`src/rtl/i2c_target_block_pkg.sv`:
```
// Shared types and constants for the I2C target block.
// FSM encodings and bus-level bit meanings.
package i2c_target_block_pkg;

    typedef enum logic [3:0] {
        ST_IDLE,
        ST_ADDR,
        ST_ADDR_ACK,
        ST_PTR,
        ST_PTR_ACK,
        ST_WDATA,
        ST_WDATA_ACK,
        ST_RDATA,
        ST_RDATA_ACK,
        ST_IGNORE
    } state_t;

    localparam logic I2C_ACK  = 1'b0;
    localparam logic I2C_NACK = 1'b1;
    localparam logic RW_READ  = 1'b1;

endpackage

```
`src/rtl/i2c_target_block_if.sv`:
```
// I2C pins plus register-file port of the target block.
// slave = target side, master = environment side.
interface i2c_target_block_if #(
    parameter int DATA_BYTES = 2
);
    logic                    scl_in;
    logic                    sda_in;
    logic                    sda_out;
    logic                    sda_oen;
    logic [7:0]              reg_addr;
    logic [8*DATA_BYTES-1:0] reg_rdata;
    logic [8*DATA_BYTES-1:0] reg_wdata;
    logic                    reg_wr_en;
    logic                    busy;
    logic                    done;

    modport slave (
        input  scl_in, sda_in, reg_rdata,
        output sda_out, sda_oen, reg_addr,
        output reg_wdata, reg_wr_en, busy, done
    );

    modport master (
        output scl_in, sda_in, reg_rdata,
        input  sda_out, sda_oen, reg_addr,
        input  reg_wdata, reg_wr_en, busy, done
    );
endinterface

```
`src/rtl/i2c_bus_cond.sv`:
```
// I2C input conditioning: synchronizers, SCL edge strobes,
// START/STOP strobes. Bus idles high, so flops reset to 1.
module i2c_bus_cond #(
    parameter int SYNC_STAGES = 2
) (
    input  logic clk,
    input  logic reset,
    input  logic scl_in,
    input  logic sda_in,
    output logic sda,
    output logic scl_rise,
    output logic scl_fall,
    output logic start,
    output logic stop
);
    logic [SYNC_STAGES-1:0] scl_sync;
    logic [SYNC_STAGES-1:0] sda_sync;
    logic                   scl_s;
    logic                   scl_d;
    logic                   sda_d;

    assign scl_s = scl_sync[SYNC_STAGES-1];
    assign sda   = sda_sync[SYNC_STAGES-1];

    // Synchronize both lines and keep one delayed copy for edges
    always_ff @(posedge clk or negedge reset) begin
        if (!reset) begin
            scl_sync <= '1;
            sda_sync <= '1;
            scl_d    <= 1'b1;
            sda_d    <= 1'b1;
        end else begin
            scl_sync <= {scl_sync[SYNC_STAGES-2:0], scl_in};
            sda_sync <= {sda_sync[SYNC_STAGES-2:0], sda_in};
            scl_d    <= scl_s;
            sda_d    <= sda;
        end
    end

    assign scl_rise = scl_s & ~scl_d;
    assign scl_fall = ~scl_s & scl_d;
    assign start    = scl_s & scl_d & sda_d & ~sda;
    assign stop     = scl_s & scl_d & ~sda_d & sda;
endmodule

```
`src/rtl/i2c_target_block.sv`:
```
// I2C target with auto-incrementing register pointer.
// Block writes and pointer-then-repeated-START block reads.
module i2c_target_block
    import i2c_target_block_pkg::*;
#(
    parameter int DATA_BYTES  = 2,
    parameter int SYNC_STAGES = 2
) (
    input  logic              clk,
    input  logic              reset,
    input  logic [6:0]        chip_addr,
    i2c_target_block_if.slave bus
);
    localparam int         WW        = 8 * DATA_BYTES;
    localparam logic [1:0] LAST_BYTE = 2'(DATA_BYTES - 1);

    logic          sda_s;
    logic          scl_rise;
    logic          scl_fall;
    logic          start_det;
    logic          stop_det;

    state_t        state;
    logic [3:0]    bit_cnt;
    logic [1:0]    byte_cnt;
    logic [7:0]    shift;
    logic          rw;
    logic          sda_oen_q;
    logic          busy_q;
    logic          done_q;
    logic          wr_en_q;
    logic [7:0]    addr_q;
    logic [WW-1:0] wdata_q;

    logic [7:0]    rx_byte;
    logic          addr_hit;
    logic [WW-1:0] rd_word;
    logic [7:0]    rd_byte;

    i2c_bus_cond #(
        .SYNC_STAGES(SYNC_STAGES)
    ) u_cond (
        .clk     (clk),
        .reset   (reset),
        .scl_in  (bus.scl_in),
        .sda_in  (bus.sda_in),
        .sda     (sda_s),
        .scl_rise(scl_rise),
        .scl_fall(scl_fall),
        .start   (start_det),
        .stop    (stop_det)
    );

    assign rx_byte  = {shift[6:0], sda_s};
    assign addr_hit = (rx_byte[7:1] == chip_addr)
                   && (rx_byte[7:1] != 7'd0);
    assign rd_word  = bus.reg_rdata << {byte_cnt, 3'b000};
    assign rd_byte  = rd_word[WW-1 -: 8];

    // Protocol FSM; all bus and register outputs are registered here
    always_ff @(posedge clk or negedge reset) begin
        if (!reset) begin
            state     <= ST_IDLE;
            bit_cnt   <= 4'd0;
            byte_cnt  <= 2'd0;
            shift     <= 8'd0;
            rw        <= 1'b0;
            sda_oen_q <= 1'b1;
            busy_q    <= 1'b0;
            done_q    <= 1'b0;
            wr_en_q   <= 1'b0;
            addr_q    <= 8'd0;
            wdata_q   <= '0;
        end else begin
            done_q  <= 1'b0;
            wr_en_q <= 1'b0;
            if (wr_en_q)
                addr_q <= addr_q + 8'd1;
            if (start_det) begin
                state     <= ST_ADDR;
                bit_cnt   <= 4'd0;
                byte_cnt  <= 2'd0;
                sda_oen_q <= 1'b1;
            end else if (stop_det) begin
                state     <= ST_IDLE;
                bit_cnt   <= 4'd0;
                byte_cnt  <= 2'd0;
                sda_oen_q <= 1'b1;
                done_q    <= busy_q;
                busy_q    <= 1'b0;
            end else begin
                unique case (state)
                    ST_ADDR: begin
                        if (scl_rise) begin
                            shift   <= rx_byte;
                            bit_cnt <= bit_cnt + 4'd1;
                            if (bit_cnt == 4'd7) begin
                                if (addr_hit) begin
                                    busy_q <= 1'b1;
                                    rw     <= rx_byte[0];
                                end else begin
                                    busy_q <= 1'b0;
                                    state  <= ST_IGNORE;
                                end
                            end
                        end else if (scl_fall && bit_cnt == 4'd8) begin
                            sda_oen_q <= I2C_ACK;
                            bit_cnt   <= 4'd0;
                            state     <= ST_ADDR_ACK;
                        end
                    end
                    ST_ADDR_ACK: begin
                        if (scl_fall) begin
                            bit_cnt <= 4'd0;
                            if (rw == RW_READ) begin
                                shift     <= {rd_byte[6:0], 1'b1};
                                sda_oen_q <= rd_byte[7];
                                state     <= ST_RDATA;
                            end else begin
                                sda_oen_q <= 1'b1;
                                state     <= ST_PTR;
                            end
                        end
                    end
                    ST_PTR: begin
                        if (scl_rise) begin
                            shift   <= rx_byte;
                            bit_cnt <= bit_cnt + 4'd1;
                            if (bit_cnt == 4'd7)
                                addr_q <= rx_byte;
                        end else if (scl_fall && bit_cnt == 4'd8) begin
                            sda_oen_q <= I2C_ACK;
                            bit_cnt   <= 4'd0;
                            state     <= ST_PTR_ACK;
                        end
                    end
                    ST_PTR_ACK: begin
                        if (scl_fall) begin
                            sda_oen_q <= 1'b1;
                            bit_cnt   <= 4'd0;
                            state     <= ST_WDATA;
                        end
                    end
                    ST_WDATA: begin
                        if (scl_rise) begin
                            shift   <= rx_byte;
                            bit_cnt <= bit_cnt + 4'd1;
                            if (bit_cnt == 4'd7) begin
                                wdata_q <= (wdata_q << 8) | WW'(rx_byte);
                                if (byte_cnt == LAST_BYTE) begin
                                    wr_en_q  <= 1'b1;
                                    byte_cnt <= 2'd0;
                                end else begin
                                    byte_cnt <= byte_cnt + 2'd1;
                                end
                            end
                        end else if (scl_fall && bit_cnt == 4'd8) begin
                            sda_oen_q <= I2C_ACK;
                            bit_cnt   <= 4'd0;
                            state     <= ST_WDATA_ACK;
                        end
                    end
                    ST_WDATA_ACK: begin
                        if (scl_fall) begin
                            sda_oen_q <= 1'b1;
                            bit_cnt   <= 4'd0;
                            state     <= ST_WDATA;
                        end
                    end
                    ST_RDATA: begin
                        if (scl_rise) begin
                            bit_cnt <= bit_cnt + 4'd1;
                        end else if (scl_fall) begin
                            if (bit_cnt == 4'd8) begin
                                sda_oen_q <= 1'b1;
                                bit_cnt   <= 4'd0;
                                state     <= ST_RDATA_ACK;
                            end else begin
                                sda_oen_q <= shift[7];
                                shift     <= {shift[6:0], 1'b1};
                            end
                        end
                    end
                    ST_RDATA_ACK: begin
                        if (scl_rise) begin
                            if (sda_s == I2C_NACK) begin
                                sda_oen_q <= 1'b1;
                                state     <= ST_IGNORE;
                            end else if (byte_cnt == LAST_BYTE) begin
                                addr_q   <= addr_q + 8'd1;
                                byte_cnt <= 2'd0;
                            end else begin
                                byte_cnt <= byte_cnt + 2'd1;
                            end
                        end else if (scl_fall) begin
                            shift     <= {rd_byte[6:0], 1'b1};
                            sda_oen_q <= rd_byte[7];
                            bit_cnt   <= 4'd0;
                            state     <= ST_RDATA;
                        end
                    end
                    ST_IDLE, ST_IGNORE: begin
                        sda_oen_q <= 1'b1;
                    end
                    default: begin
                        state <= ST_IDLE;
                    end
                endcase
            end
        end
    end

    assign bus.sda_out   = 1'b0;
    assign bus.sda_oen   = sda_oen_q;
    assign bus.reg_addr  = addr_q;
    assign bus.reg_wdata = wdata_q;
    assign bus.reg_wr_en = wr_en_q;
    assign bus.busy      = busy_q;
    assign bus.done      = done_q;
endmodule

```
`src/flat_wrapper.sv`:
```
// flat-port wrapper written by rule: the top's interface ports become plain ports
module i2c_target_block_flat import i2c_target_block_pkg::*;
#(
    parameter int DATA_BYTES  = 2,
    parameter int SYNC_STAGES = 2
)
  (clk, reset, chip_addr, bus_scl_in, bus_sda_in, bus_reg_rdata, bus_sda_out, bus_sda_oen, bus_reg_addr, bus_reg_wdata, bus_reg_wr_en, bus_busy, bus_done);
  i2c_target_block_if #(.DATA_BYTES(DATA_BYTES)) bus_i ();
  input  logic clk;
  input  logic reset;
  input  logic [6:0] chip_addr;
  input wire logic [$bits(bus_i.scl_in)-1:0] bus_scl_in;
  input wire logic [$bits(bus_i.sda_in)-1:0] bus_sda_in;
  input wire logic [$bits(bus_i.reg_rdata)-1:0] bus_reg_rdata;
  output wire logic [$bits(bus_i.sda_out)-1:0] bus_sda_out;
  output wire logic [$bits(bus_i.sda_oen)-1:0] bus_sda_oen;
  output wire logic [$bits(bus_i.reg_addr)-1:0] bus_reg_addr;
  output wire logic [$bits(bus_i.reg_wdata)-1:0] bus_reg_wdata;
  output wire logic [$bits(bus_i.reg_wr_en)-1:0] bus_reg_wr_en;
  output wire logic [$bits(bus_i.busy)-1:0] bus_busy;
  output wire logic [$bits(bus_i.done)-1:0] bus_done;
  assign bus_i.scl_in = bus_scl_in;
  assign bus_i.sda_in = bus_sda_in;
  assign bus_i.reg_rdata = bus_reg_rdata;
  assign bus_sda_out = bus_i.sda_out;
  assign bus_sda_oen = bus_i.sda_oen;
  assign bus_reg_addr = bus_i.reg_addr;
  assign bus_reg_wdata = bus_i.reg_wdata;
  assign bus_reg_wr_en = bus_i.reg_wr_en;
  assign bus_busy = bus_i.busy;
  assign bus_done = bus_i.done;
  i2c_target_block #(.DATA_BYTES(DATA_BYTES), .SYNC_STAGES(SYNC_STAGES)) u_core (.clk(clk), .reset(reset), .chip_addr(chip_addr), .bus(bus_i));
endmodule
```
`config.mk`:
```
export PLATFORM = asap7
export DESIGN_NAME = i2c_target_block_flat
export DESIGN_NICKNAME = d
export VERILOG_FILES = /design/src/rtl/i2c_target_block_pkg.sv /design/src/rtl/i2c_target_block_if.sv /design/src/rtl/i2c_bus_cond.sv /design/src/rtl/i2c_target_block.sv /design/src/flat_wrapper.sv
export SDC_FILE = /design/constraint.sdc
export NUM_CORES = 1
export LEC_CHECK = 0
export BUFFER_PORTS_ARGS = -buffer_cell BUFx2_ASAP7_75t_R
export CAP_MARGIN = 15
export CORE_ASPECT_RATIO = 1.5
export CORE_MARGIN = 1.2
export CORE_UTILIZATION = 50
export CORNER = TC
export DETAILED_ROUTE_END_ITERATION = 10
export PLACE_DENSITY = 0.72
export SETUP_SLACK_MARGIN = 10.0
export SLEW_MARGIN = 40
export SYNTH_ARGS = -nofsm -noshare
export SYNTH_HDL_FRONTEND = slang
export SYNTH_HIERARCHICAL = 1
export SYNTH_MINIMUM_KEEP_SIZE = 0
export SYNTH_SLANG_ARGS = --single-unit
```
`constraint.sdc`:
```
# times in ps, capacitances in fF
create_clock -name clk -period 560 [get_ports clk]
set_input_delay 112 -clock clk [delete_from_list [all_inputs] [get_ports clk]]
set_output_delay 112 -clock clk [all_outputs]
set_load 2 [all_outputs]
```
==> metrics.md, run 1 <==
| Metric | Value |
|---|---|
| Status | `completed` |
| Synthesis Warnings | `34` |
| Net Sw Power | `0.000193 W` |
| Slew headroom | `49.0%` |
| Vias per cell | `about 6.9` |
| Minimum clock period after layout | `414 ps` |
| Post-synth ARST share | `100%` |
| Share of post-route cells with drive strength above 1 | `32.9%` |
| Root Buffer | `BUFx4` |
| Sink of the worst hold path | `u_core/u_cond/sda_sync[1]` |
| Worst Skew | `4.36 ps` |
| Fin. Hold Viols | `0` |
| CTS tree | `done` |
| NumNets Final | `533` |
| Final Util | `59.6%` |
| Final Hold Slack | `45.5 ps` |
| Flop pwr share | `34.1%` |
| FF-to-FF Start | `u_core/state[0]` |
| DRC violations left | `0` |
| Sequential area share after synthesis | `about 37%` |
| Synth Instances | `420` |
| RSZ-0062 raised after global routing | `false` |
| Avg WL per Cell | `1.95 µm` |
| Clock network fraction of total power | `14.2%` |
| Peak Freq | `2420 MHz` |
| Port Buf Inserts | `between 50 and 60` |
| 1st-pass router iterations | `4` |
| Placer Congestion | `0.562` |
| Io pins | `56` |
| Syn avg cell area | `0.131 µm²` |
| Core area | `105 µm²` |
| R2R setup slack | `146 ps` |
| Period utilization | `73.9%` |
| Worst-Skew Late Latency | `around 60 ps` |
| Sw Ratio | `46.0%` |
| Cells on Worst Hold Path | `1` |
| Worst-margin pin slew | `163 ps` |
| Global-route wire length before repair | `about 1.9 mm` |
| PwrDens | `6670 mW/mm²` |
| DIE AREA | `167 µm²` |
| Area Overhead vs Synth | `14.3%` |
| Synthesized area | `54.9 µm²` |
| Overall routed net length | `1.17 mm` |
| HP Start | `u_core/u_cond/sda_sync[0]` |
| Worst setup path class | `register to register` |
| Vias in the first global route | `3,922` |
| Hold-fix buffers, CTS | `0` |
| CTS Buf Count | `5` |
| Starting Density | `52.1%` |
| H-tree Lvls | `2` |
| Post-synth top flop | `DFFASRHQNx1` |
| Internal power | `0.000226 W` |
| Setup Fix Bufs, Post-CTS | `0` |
| RR Endpoint | `u_core/bus.reg_wdata[15]` |
| Setup TNS | `0 ps` |
| Remaining Overflow, GRT | `0` |
| HP Class | `register to register` |
| Inserted Diodes | `0` |
| # resized after CTS | `0` |
| Antenna-violating nets left | `0` |
| All-layer global routing usage | `8.71%` |
| DIE WIDTH | `11.0 µm` |
| Finish-stage setup viols | `0` |
| Max-Cap Viols | `0` |
| CP startpoint kind | `register` |
| DIE HEIGHT | `between 15 and 20 µm` |
| Max Buffers Root-to-Sink | `2` |
| Post-Layout Cell Count | `599` |
| R2R depth | `5` |
| Critical-path maximum fanout | `31` |
| Initial DRC Count | `approximately 170` |
| Final Max Tran Viols | `0` |
| Endpoint class of the critical path | `register` |
| Pleak | `47.9 nW` |
| Combinational share of power | `51.6%` |
| Detailed Place HPWL | `approximately 900 µm` |
| Vias | `between 4,000 and 5,000` |
| Largest net degree at the start of global routing | `33` |
| Synth cell types | `39` |
| Placed Instance Area | `61.8 µm²` |
| # rows | `46` |
| TritonCTS Sinks | `53` |
| #FFs+latches synth | `53` |
| CP Data Arrival Time | `about 460 ps` |
| Worst-path clk slew | `31 ps` |
| Design Area, Final | `around 63 µm²` |
| CP required | `roughly 600 ps` |
| Worst vdd ir | `2.50 mV` |
| Cell count after placement | `591` |
-- synth_stat cells (3+ instances only) --
cell type    instances  area share, %
AND5x1               5            1.1
AO32x1               8            1.7
AOI21x1             21            4.5
OR5x1                7            1.5
BUFx3                3           0.48
OR3x1               12            1.9
BUFx2               23            3.1
AO221x1              6            1.6
AND2x2              26            4.1
AND3x1              30            4.8
OR2x2                7            1.1
INVx1               51            4.1
NOR2x1              10            1.6
OAI21x1             15            3.2
AND4x1               7            1.3
DFFASRHQNx1         53             37
INVx2                3           0.32
XNOR2x2             15            4.4
OA211x2             10            2.1
OA22x2               7            1.9
NAND2x1             28            4.5
OA21x2              28            5.2
AO21x1              22            3.5
-- logic make-up after synthesis --
| logic type | share of synthesized area [%] |
|---|---|
| flip-flops | 36.6 |
| buffers and inverters | 8.18 |
| other | 0.239 |
| AO/OA/AOI/OAI | 25.7 |
| XOR/XNOR | 5.60 |
| AND/OR/NAND/NOR | 23.7 |
-- cell type report --
class	count	area, µm²
multi-input cells	283	30.2
well taps	92	2.68
fillers	615	42.5
clock inverters	3	0.510
repair buffers	55	4.02
tie cells	54	2.36
flip-flops and latches	53	20.1
inverters	54	2.41
clock buffers	5	0.510
-- critical path, cell delays in order (launching register included) --
cell and delay [ps]:
DFFASRHQNx1 116, INVx2 43, AND2x2 47, AND5x1 58
AND2x2 80, OA21x2 42
-- power by group through the flow --
stage | clock network (W) | registers, W | logic, W
finish | 0.0000595 | 0.000143 | 0.000216
global route | 0.0000632 | 0.000145 | 0.000226
CTS | 0.0000607 | 0.000143 | 0.000215
detailed placement | 0 | 0.000146 | 0.000215
global placement | 0 | 0.000146 | 0.000213
floorplan | 0 | 0.000117 | 0.000225
-- how the worst max path moves through the flow --
stage,endpoint,startpoint,slack [ps],depth (start not counted)
2_1_floorplan,u_core/state[2],u_core/u_cond/scl_d,199,9
3_3_place_gp,u_core/bus.reg_wdata[15],u_core/state[0],165,5
3_5_place_dp,u_core/bus.reg_wdata[11],u_core/state[0],158,5
4_1_cts,u_core/bus.reg_wdata[11],u_core/state[0],154,5
5_1_grt,u_core/bus.reg_wdata[15],u_core/state[0],137,5
6_report,u_core/bus.reg_wdata[15],u_core/state[0],146,5
-- stage by stage --
step / power (W) / setup WS (ps)
floorplan: 0.000342 / 199
global placement: 0.000359 / 165
detailed placement: 0.000360 / 158
CTS: 0.000419 / 154
global route: 0.000435 / 137
finish: 0.000419 / 146
-- registers in the layout, summed over array words and instances (netlist names), 2 cells and up --
signal / cells
u_core/bus.reg_wdata: 16
u_core/u_cond/sda_sync: 2
u_core/shift: 8
u_core/bit_cnt: 4
u_core/u_cond/scl_sync: 2
u_core/state: 4
u_core/bus.reg_addr: 8
u_core/byte_cnt: 2
-- layout by cell type, fill, tap and decap left out, drive strengths merged, types with 3 or more instances in the layout --
cell type  count
OAI21         15
AO21          23
NAND2         29
OR3           12
OA22           7
OA21          28
AND4           7
AOI21         21
AND5           5
OR2            7
OA211         10
AND2          26
DFFASRHQN     53
OR4            3
XNOR2         17
AO32           8
AND3          32
OR5            7
NOR2          10
BUF           60
INV           56
TIEHI         53
AO221          6
-- layer usage --
metal / vias to the layer above / track usage (%) / wire length, µm
M7: - / 0 / 0
M6: 0 / 0 / 0
M5: 0 / 2.57 / 44
M4: 43 / 1.28 / 65
M3: 228 / 19.9 / 651
M2: 2294 / 18.0 / 405
M1: 1569 / - / -
Note: power is estimated with default switching activity, not from simulation.
==> run 2: changes to the inputs <==
PLACE_DENSITY = 0.75   (was 0.72)
clock period = 350 ps   (was 560 ps; I/O delays follow)
==> run 2 against run 1 <==
Compared with the run above: wire length up 8.1%; maximum frequency up 20%; cell area up 4.6%; register-to-register slack worse by 140 ps; hold slack worse by 40 ps; total power up 71%; worst setup slack worse by 140 ps; global-route usage up 0.53 points; final cell count up 5.5%; combinational power up 100%; critical path depth up 3; sequential share of layout area down 1.4 points; critical path type unchanged; largest cell class unchanged; largest power group unchanged.
==> metrics.md, run 2 (synthesis gave the netlist of run 1 again) <==
| Metric | Value |
|---|---|
| Status | `completed` |
| Vias per cell | `6.96` |
| CP required | `396 ps` |
| CP cell instances | `NOR2x1, AND3x2, OR2x2, OR5x1, OR4x1, OR4x2, NAND3x1, AO21x2` |
| DR top layer | `M5` |
| Area Overhead vs Synth | `19.5%` |
| CP Data Arrival Time | `391 ps` |
| All-layer global routing usage | `between 9 and 10%` |
| CTS Buf Count | `5` |
| Remaining Overflow, GRT | `0` |
| Root Buffer | `BUFx4` |
| Final Max Tran Viols | `0` |
| CTS tree | `done` |
| Worst-path clk slew | `31 ps` |
| Avg WL per Cell | `2.00 µm` |
| PwrDens | `10,900 mW/mm²` |
| Core area | `105 µm²` |
| M2 WL | `just over 400 µm` |
| Commonest non-fill, non-tap cell in the layout | `BUFx2` |
| Overall routed net length | `1.26 mm` |
| Most frequent cells in the layout | `54 x BUFx2, 53 x DFFASRHQNx1, 53 x TIEHIx1, 50 x INVx1, 33 x BUFx3` |
| Period utilization | `98.5%` |
| Routed wl M3 | `around 710 µm` |
| Slew headroom | `56.9%` |
| M4 routed WL | `83 µm` |
| CP top delay family | `simple AND/OR/NAND/NOR gates` |
| Pleak | `about 53 nW` |
| Max reg flops | `16` |
| Inserted Diodes | `0` |
| DIE WIDTH | `11.0 µm` |
| Vias | `between 4,000 and 5,000` |
| Vias in the first global route | `4,138` |
| Setup ws final | `between 5 and 6 ps` |
| RSZ-0062 raised after global routing | `true` |
| NumNets Final | `567` |
| Max incr delay on CP | `roughly 70 ps` |
| Fin. Hold Viols | `0` |
| Peak Freq | `2900 MHz` |
| Initial DRC Count | `79` |
| Minimum clock period after layout | `345 ps` |
| H-tree Lvls | `2` |
| Placer Congestion | `approximately 0.6` |
| DIE HEIGHT | `15.2 µm` |
| Hold-fix buffers, CTS | `0` |
| 1st-pass router iterations | `4` |
| Largest net degree at the start of global routing | `32` |
| Max-Cap Viols | `0` |
| Worst Skew | `4.68 ps` |
| Setup Slack @ Placement | `3.40 ps` |
| Port Buf Inserts | `54` |
| Critical-path maximum fanout | `5` |
| # rows | `46` |
| Starting Density | `52.1%` |
| Worst vdd ir | `2.91 mV` |
| DRC violations left | `0` |
| CP startpoint kind | `register` |
| Antenna-violating nets left | `0` |
| Worst-Skew Late Latency | `60 ps` |
| Io pins | `56` |
| Worst path buffer plus inverter count | `0` |
| Critical path's slowest cell | `DFFASRHQNx1` |
| Worst-margin pin slew | `138 ps` |
| DIE AREA | `167 µm²` |
| Max Buffers Root-to-Sink | `2` |
| Global-route wire length before repair | `1.98 mm` |
| HP Class | `primary input to register` |
| Worst setup path class | `register to register` |
| Finish-stage setup viols | `0` |
| Detailed Place HPWL | `999 µm` |
| TritonCTS Sinks | `53` |
| Setup TNS | `0 ps` |
| Endpoint class of the critical path | `register` |
| Share of post-route cells with drive strength above 1 | `37.6%` |
| Fillers | `602` |
run 2: cell types whose count changed in the layout (fill, tap and decap cells not counted), sizes merged:
cell	delta
BUF	+34
CKINVDC	-1
run 2: final cells by class:
cell class	instances	area (µm²)	area share (%)
clock buffers	5	0.510	0.777
repair buffers	89	7.12	10.8
clock inverters	2	0.190	0.289
multi-input cells	283	30.3	46.1
inverters	54	2.42	3.69
flip-flops and latches	53	20.1	30.6
tie cells	54	2.36	3.60
well taps	92	2.68	4.09
run 2: what timing repair did:
item,CTS,global route
cloned,0,0
setup endpoints to repair,21,7
setup buffers,2,1
endpoints found under the hold margin,0,0
gates resized for setup,2,1
pin swaps,4,7
run 2: metrics by stage:
stage / power, W / cells / utilization (%) / area [µm²] / hold WS, ps
CTS: 0.000715 / 631 / 62.2 / 65.5 / 4.32
finish: 0.000718 / 632 / 62.3 / 65.6 / 5.20
global route: 0.000740 / 632 / 62.3 / 65.6 / 1.00
detailed placement: 0.000624 / 622 / 61.3 / 64.5 / 48.6
floorplan: 0.000546 / 471 / - / 57.1 / 43.3
global placement: 0.000621 / 622 / 61.3 / 64.5 / 47.9
run 2: per-layer routing:
| metal | vias to the layer above | track usage (%) |
|---|---|---|
| M1 | 1636 | - |
| M2 | 2427 | 17.2 |
| M3 | 276 | 21.9 |
| M4 | 61 | 1.54 |
| M5 | 0 | 3.71 |
| M6 | 0 | 0 |
| M7 | - | 0 |
run 2: where the power goes:
part | internal [W] | leakage [nW] | switching, W | total, W
clock | 0.0000295 | 0.827 | 0.0000599 | 0.0000894
combinational | 0.000203 | 44.1 | 0.000229 | 0.000433
sequential | 0.000164 | 8.30 | 0.0000318 | 0.000196
total | 0.000397 | 53.2 | 0.000321 | 0.000718
run 2: path summary, 6_finish.rpt:
kind	from	endpoint	slack [ps]	cells after the start
hold reg to reg	u_core/u_cond/sda_sync[0]	u_core/u_cond/sda_sync[1]	46	1
max in group asynchronous	reset	u_core/shift[0]	231	2
setup reg to reg	u_core/u_cond/scl_sync[1]	u_core/state[2]	5	8
hold / removal	bus_sda_in	u_core/u_cond/sda_sync[0]	5	1
min in group asynchronous	reset	u_core/bus.reg_wdata[12]	28	1
setup / recovery	u_core/u_cond/scl_sync[1]	u_core/state[2]	5	8
==> run 3: changes to the inputs <==
RECOVER_POWER = 50   (was default)
==> run 3 against run 2 <==
Compared with the run above: via count is essentially flat; core utilization shrank 0.055 points; maximum frequency is essentially flat; critical endpoint unchanged; combinational power is essentially flat.
==> metrics.md, run 3 (synthesis gave the netlist of run 1 again) <==
| Metric | Value |
|---|---|
| Finish-stage setup viols | `0` |
| # rows | `46` |
| Final Hold Slack | `5.79 ps` |
| Io pins | `between 50 and 60` |
| HP Class | `primary input to register` |
| Worst setup path class | `register to register` |
| Slew headroom | `57.5%` |
| Root Buffer | `BUFx4` |
| Cell count after placement | `a little over 600` |
| All-layer global routing usage | `9.24%` |
| Most frequent cells in the layout | `58 x BUFx2, 53 x DFFASRHQNx1, 53 x TIEHIx1, 50 x INVx1, 30 x AND3x1` |
| Global-route wire length before repair | `1.98 mm` |
| Post-Layout Cell Count | `632` |
| DIE AREA | `167 µm²` |
| Initial DRC Count | `79` |
| Overall routed net length | `roughly 1.3 mm` |
| Design Area, Final | `65.6 µm²` |
| H-tree Lvls | `2` |
| CP Data Arrival Time | `391 ps` |
| Commonest non-fill, non-tap cell in the layout | `BUFx2` |
| Max reg flops | `16` |
| Core area | `105 µm²` |
| Period utilization | `a little over nine tenths` |
| Worst-path clk slew | `30 ps` |
| Peak Freq | `2900 MHz` |
| Area Overhead vs Synth | `19.4%` |
| Cells on Worst Hold Path | `1` |
| Status | `completed` |
| Final Max Tran Viols | `0` |
| Inserted Diodes | `0` |
| 1st-pass router iterations | `4` |
| Final Util | `62.3%` |
| Minimum clock period after layout | `344 ps` |
| Largest net degree at the start of global routing | `32` |
| Worst vdd ir | `2.95 mV` |
| Worst-Skew Late Latency | `60 ps` |
| Starting Density | `a little over half` |
| CTS tree | `done` |
| Fin. Hold Viols | `0` |
| TritonCTS Sinks | `53` |
| Pwr Total | `0.000717 W` |
| Vias | `4,398` |
| Placed Instance Area | `64.5 µm²` |
| CP startpoint kind | `register` |
| Avg WL per Cell | `1.99 µm` |
| PwrDens | `10,900 mW/mm²` |
| Placer Congestion | `0.587` |
| DIE WIDTH | `11.0 µm` |
| Vias per cell | `between 6 and 7` |
| Worst-margin pin slew | `136 ps` |
| CTS Buf Count | `5` |
| DIE HEIGHT | `15.2 µm` |
| NumNets Final | `567` |
| RSZ-0062 raised after global routing | `true` |
| CP required | `396 ps` |
| Endpoint class of the critical path | `register` |
| Pleak | `53.1 nW` |
| Critical-path maximum fanout | `5` |
| R2R depth | `8` |
| Fillers | `606` |
| Vias in the first global route | `4,138` |
| Max Buffers Root-to-Sink | `2` |
| DRC violations left | `0` |
| Max-Cap Viols | `0` |
| Share of post-route cells with drive strength above 1 | `between 30% and 40%` |
| Worst Skew | `around 4.3 ps` |
| Remaining Overflow, GRT | `0` |
| Antenna-violating nets left | `0` |
| Detailed Place HPWL | `999 µm` |
| Port Buf Inserts | `54` |
[run 3: changes by cell type in the layout (fill, tap and decap cells not counted)]
cell   before  now
BUFx3      33   29
BUFx2      54   58
[run 3: stage by stage]
step | TNS (ps) | setup WS (ps)
2_1_floorplan | -8.99 | -8.99
3_3_place_gp | 0 | 11.2
3_5_place_dp | 0 | 3.40
4_1_cts | 0 | 10.1
5_1_grt | -0.921 | -0.905
6_report | 0 | 5.62
[run 3: worst paths after layout]
| kind | start | endpoint | slack, ps |
|---|---|---|---|
| setup / recovery | u_core/u_cond/scl_sync[1] | u_core/state[2] | 6 |
| hold / removal | bus_sda_in | u_core/u_cond/sda_sync[0] | 6 |
| setup reg to reg | u_core/u_cond/scl_sync[1] | u_core/state[2] | 6 |
| hold reg to reg | u_core/u_cond/sda_sync[0] | u_core/u_cond/sda_sync[1] | 46 |
| max in group asynchronous | reset | u_core/shift[0] | 219 |
| min in group asynchronous | reset | u_core/bus.reg_wdata[12] | 27 |
[run 3: area by class of cell]
cell class	instances	area (µm²)	share of cell area, %
Sequential cell	53	20.1	30.6
Clock buffer	5	0.510	0.778
Clock inverter	2	0.190	0.289
Multi-Input combinational cell	283	30.3	46.2
Tap cell	92	2.68	4.09
Inverter	54	2.42	3.69
Timing Repair Buffer	89	7.06	10.8
Tie cell	54	2.36	3.60
[run 3: critical path, cell delays in order, from the launching register on]
cell and delay (ps):
DFFASRHQNx1 70, NOR2x1 18, AND3x2 22, OR2x2 29
OR5x1 44, OR4x1 39, OR4x2 57, NAND3x1 24
AO21x2 26
[run 3: timing repair]
action / CTS / global route
setup buffers: 2 / 1
resized for setup: 2 / 1
pin swaps: 4 / 7
hold buffers: 0 / 0
setup endpoints to repair: 21 / 7
[run 3: metal layers]
layer | track usage (%) | wire (µm) | vias up
M4 | 1.54 | 82 | 61
M3 | 21.9 | 705 | 277
M1 | - | - | 1636
M2 | 17.2 | 410 | 2424
M6 | 0 | 0 | 0
M5 | 3.71 | 63 | 0
M7 | 0 | 0 | -
[run 3: report_power, final]
group	switching, W	internal, W
sequential	0.0000317	0.000164
combinational	0.000229	0.000203
clock	0.0000596	0.0000295
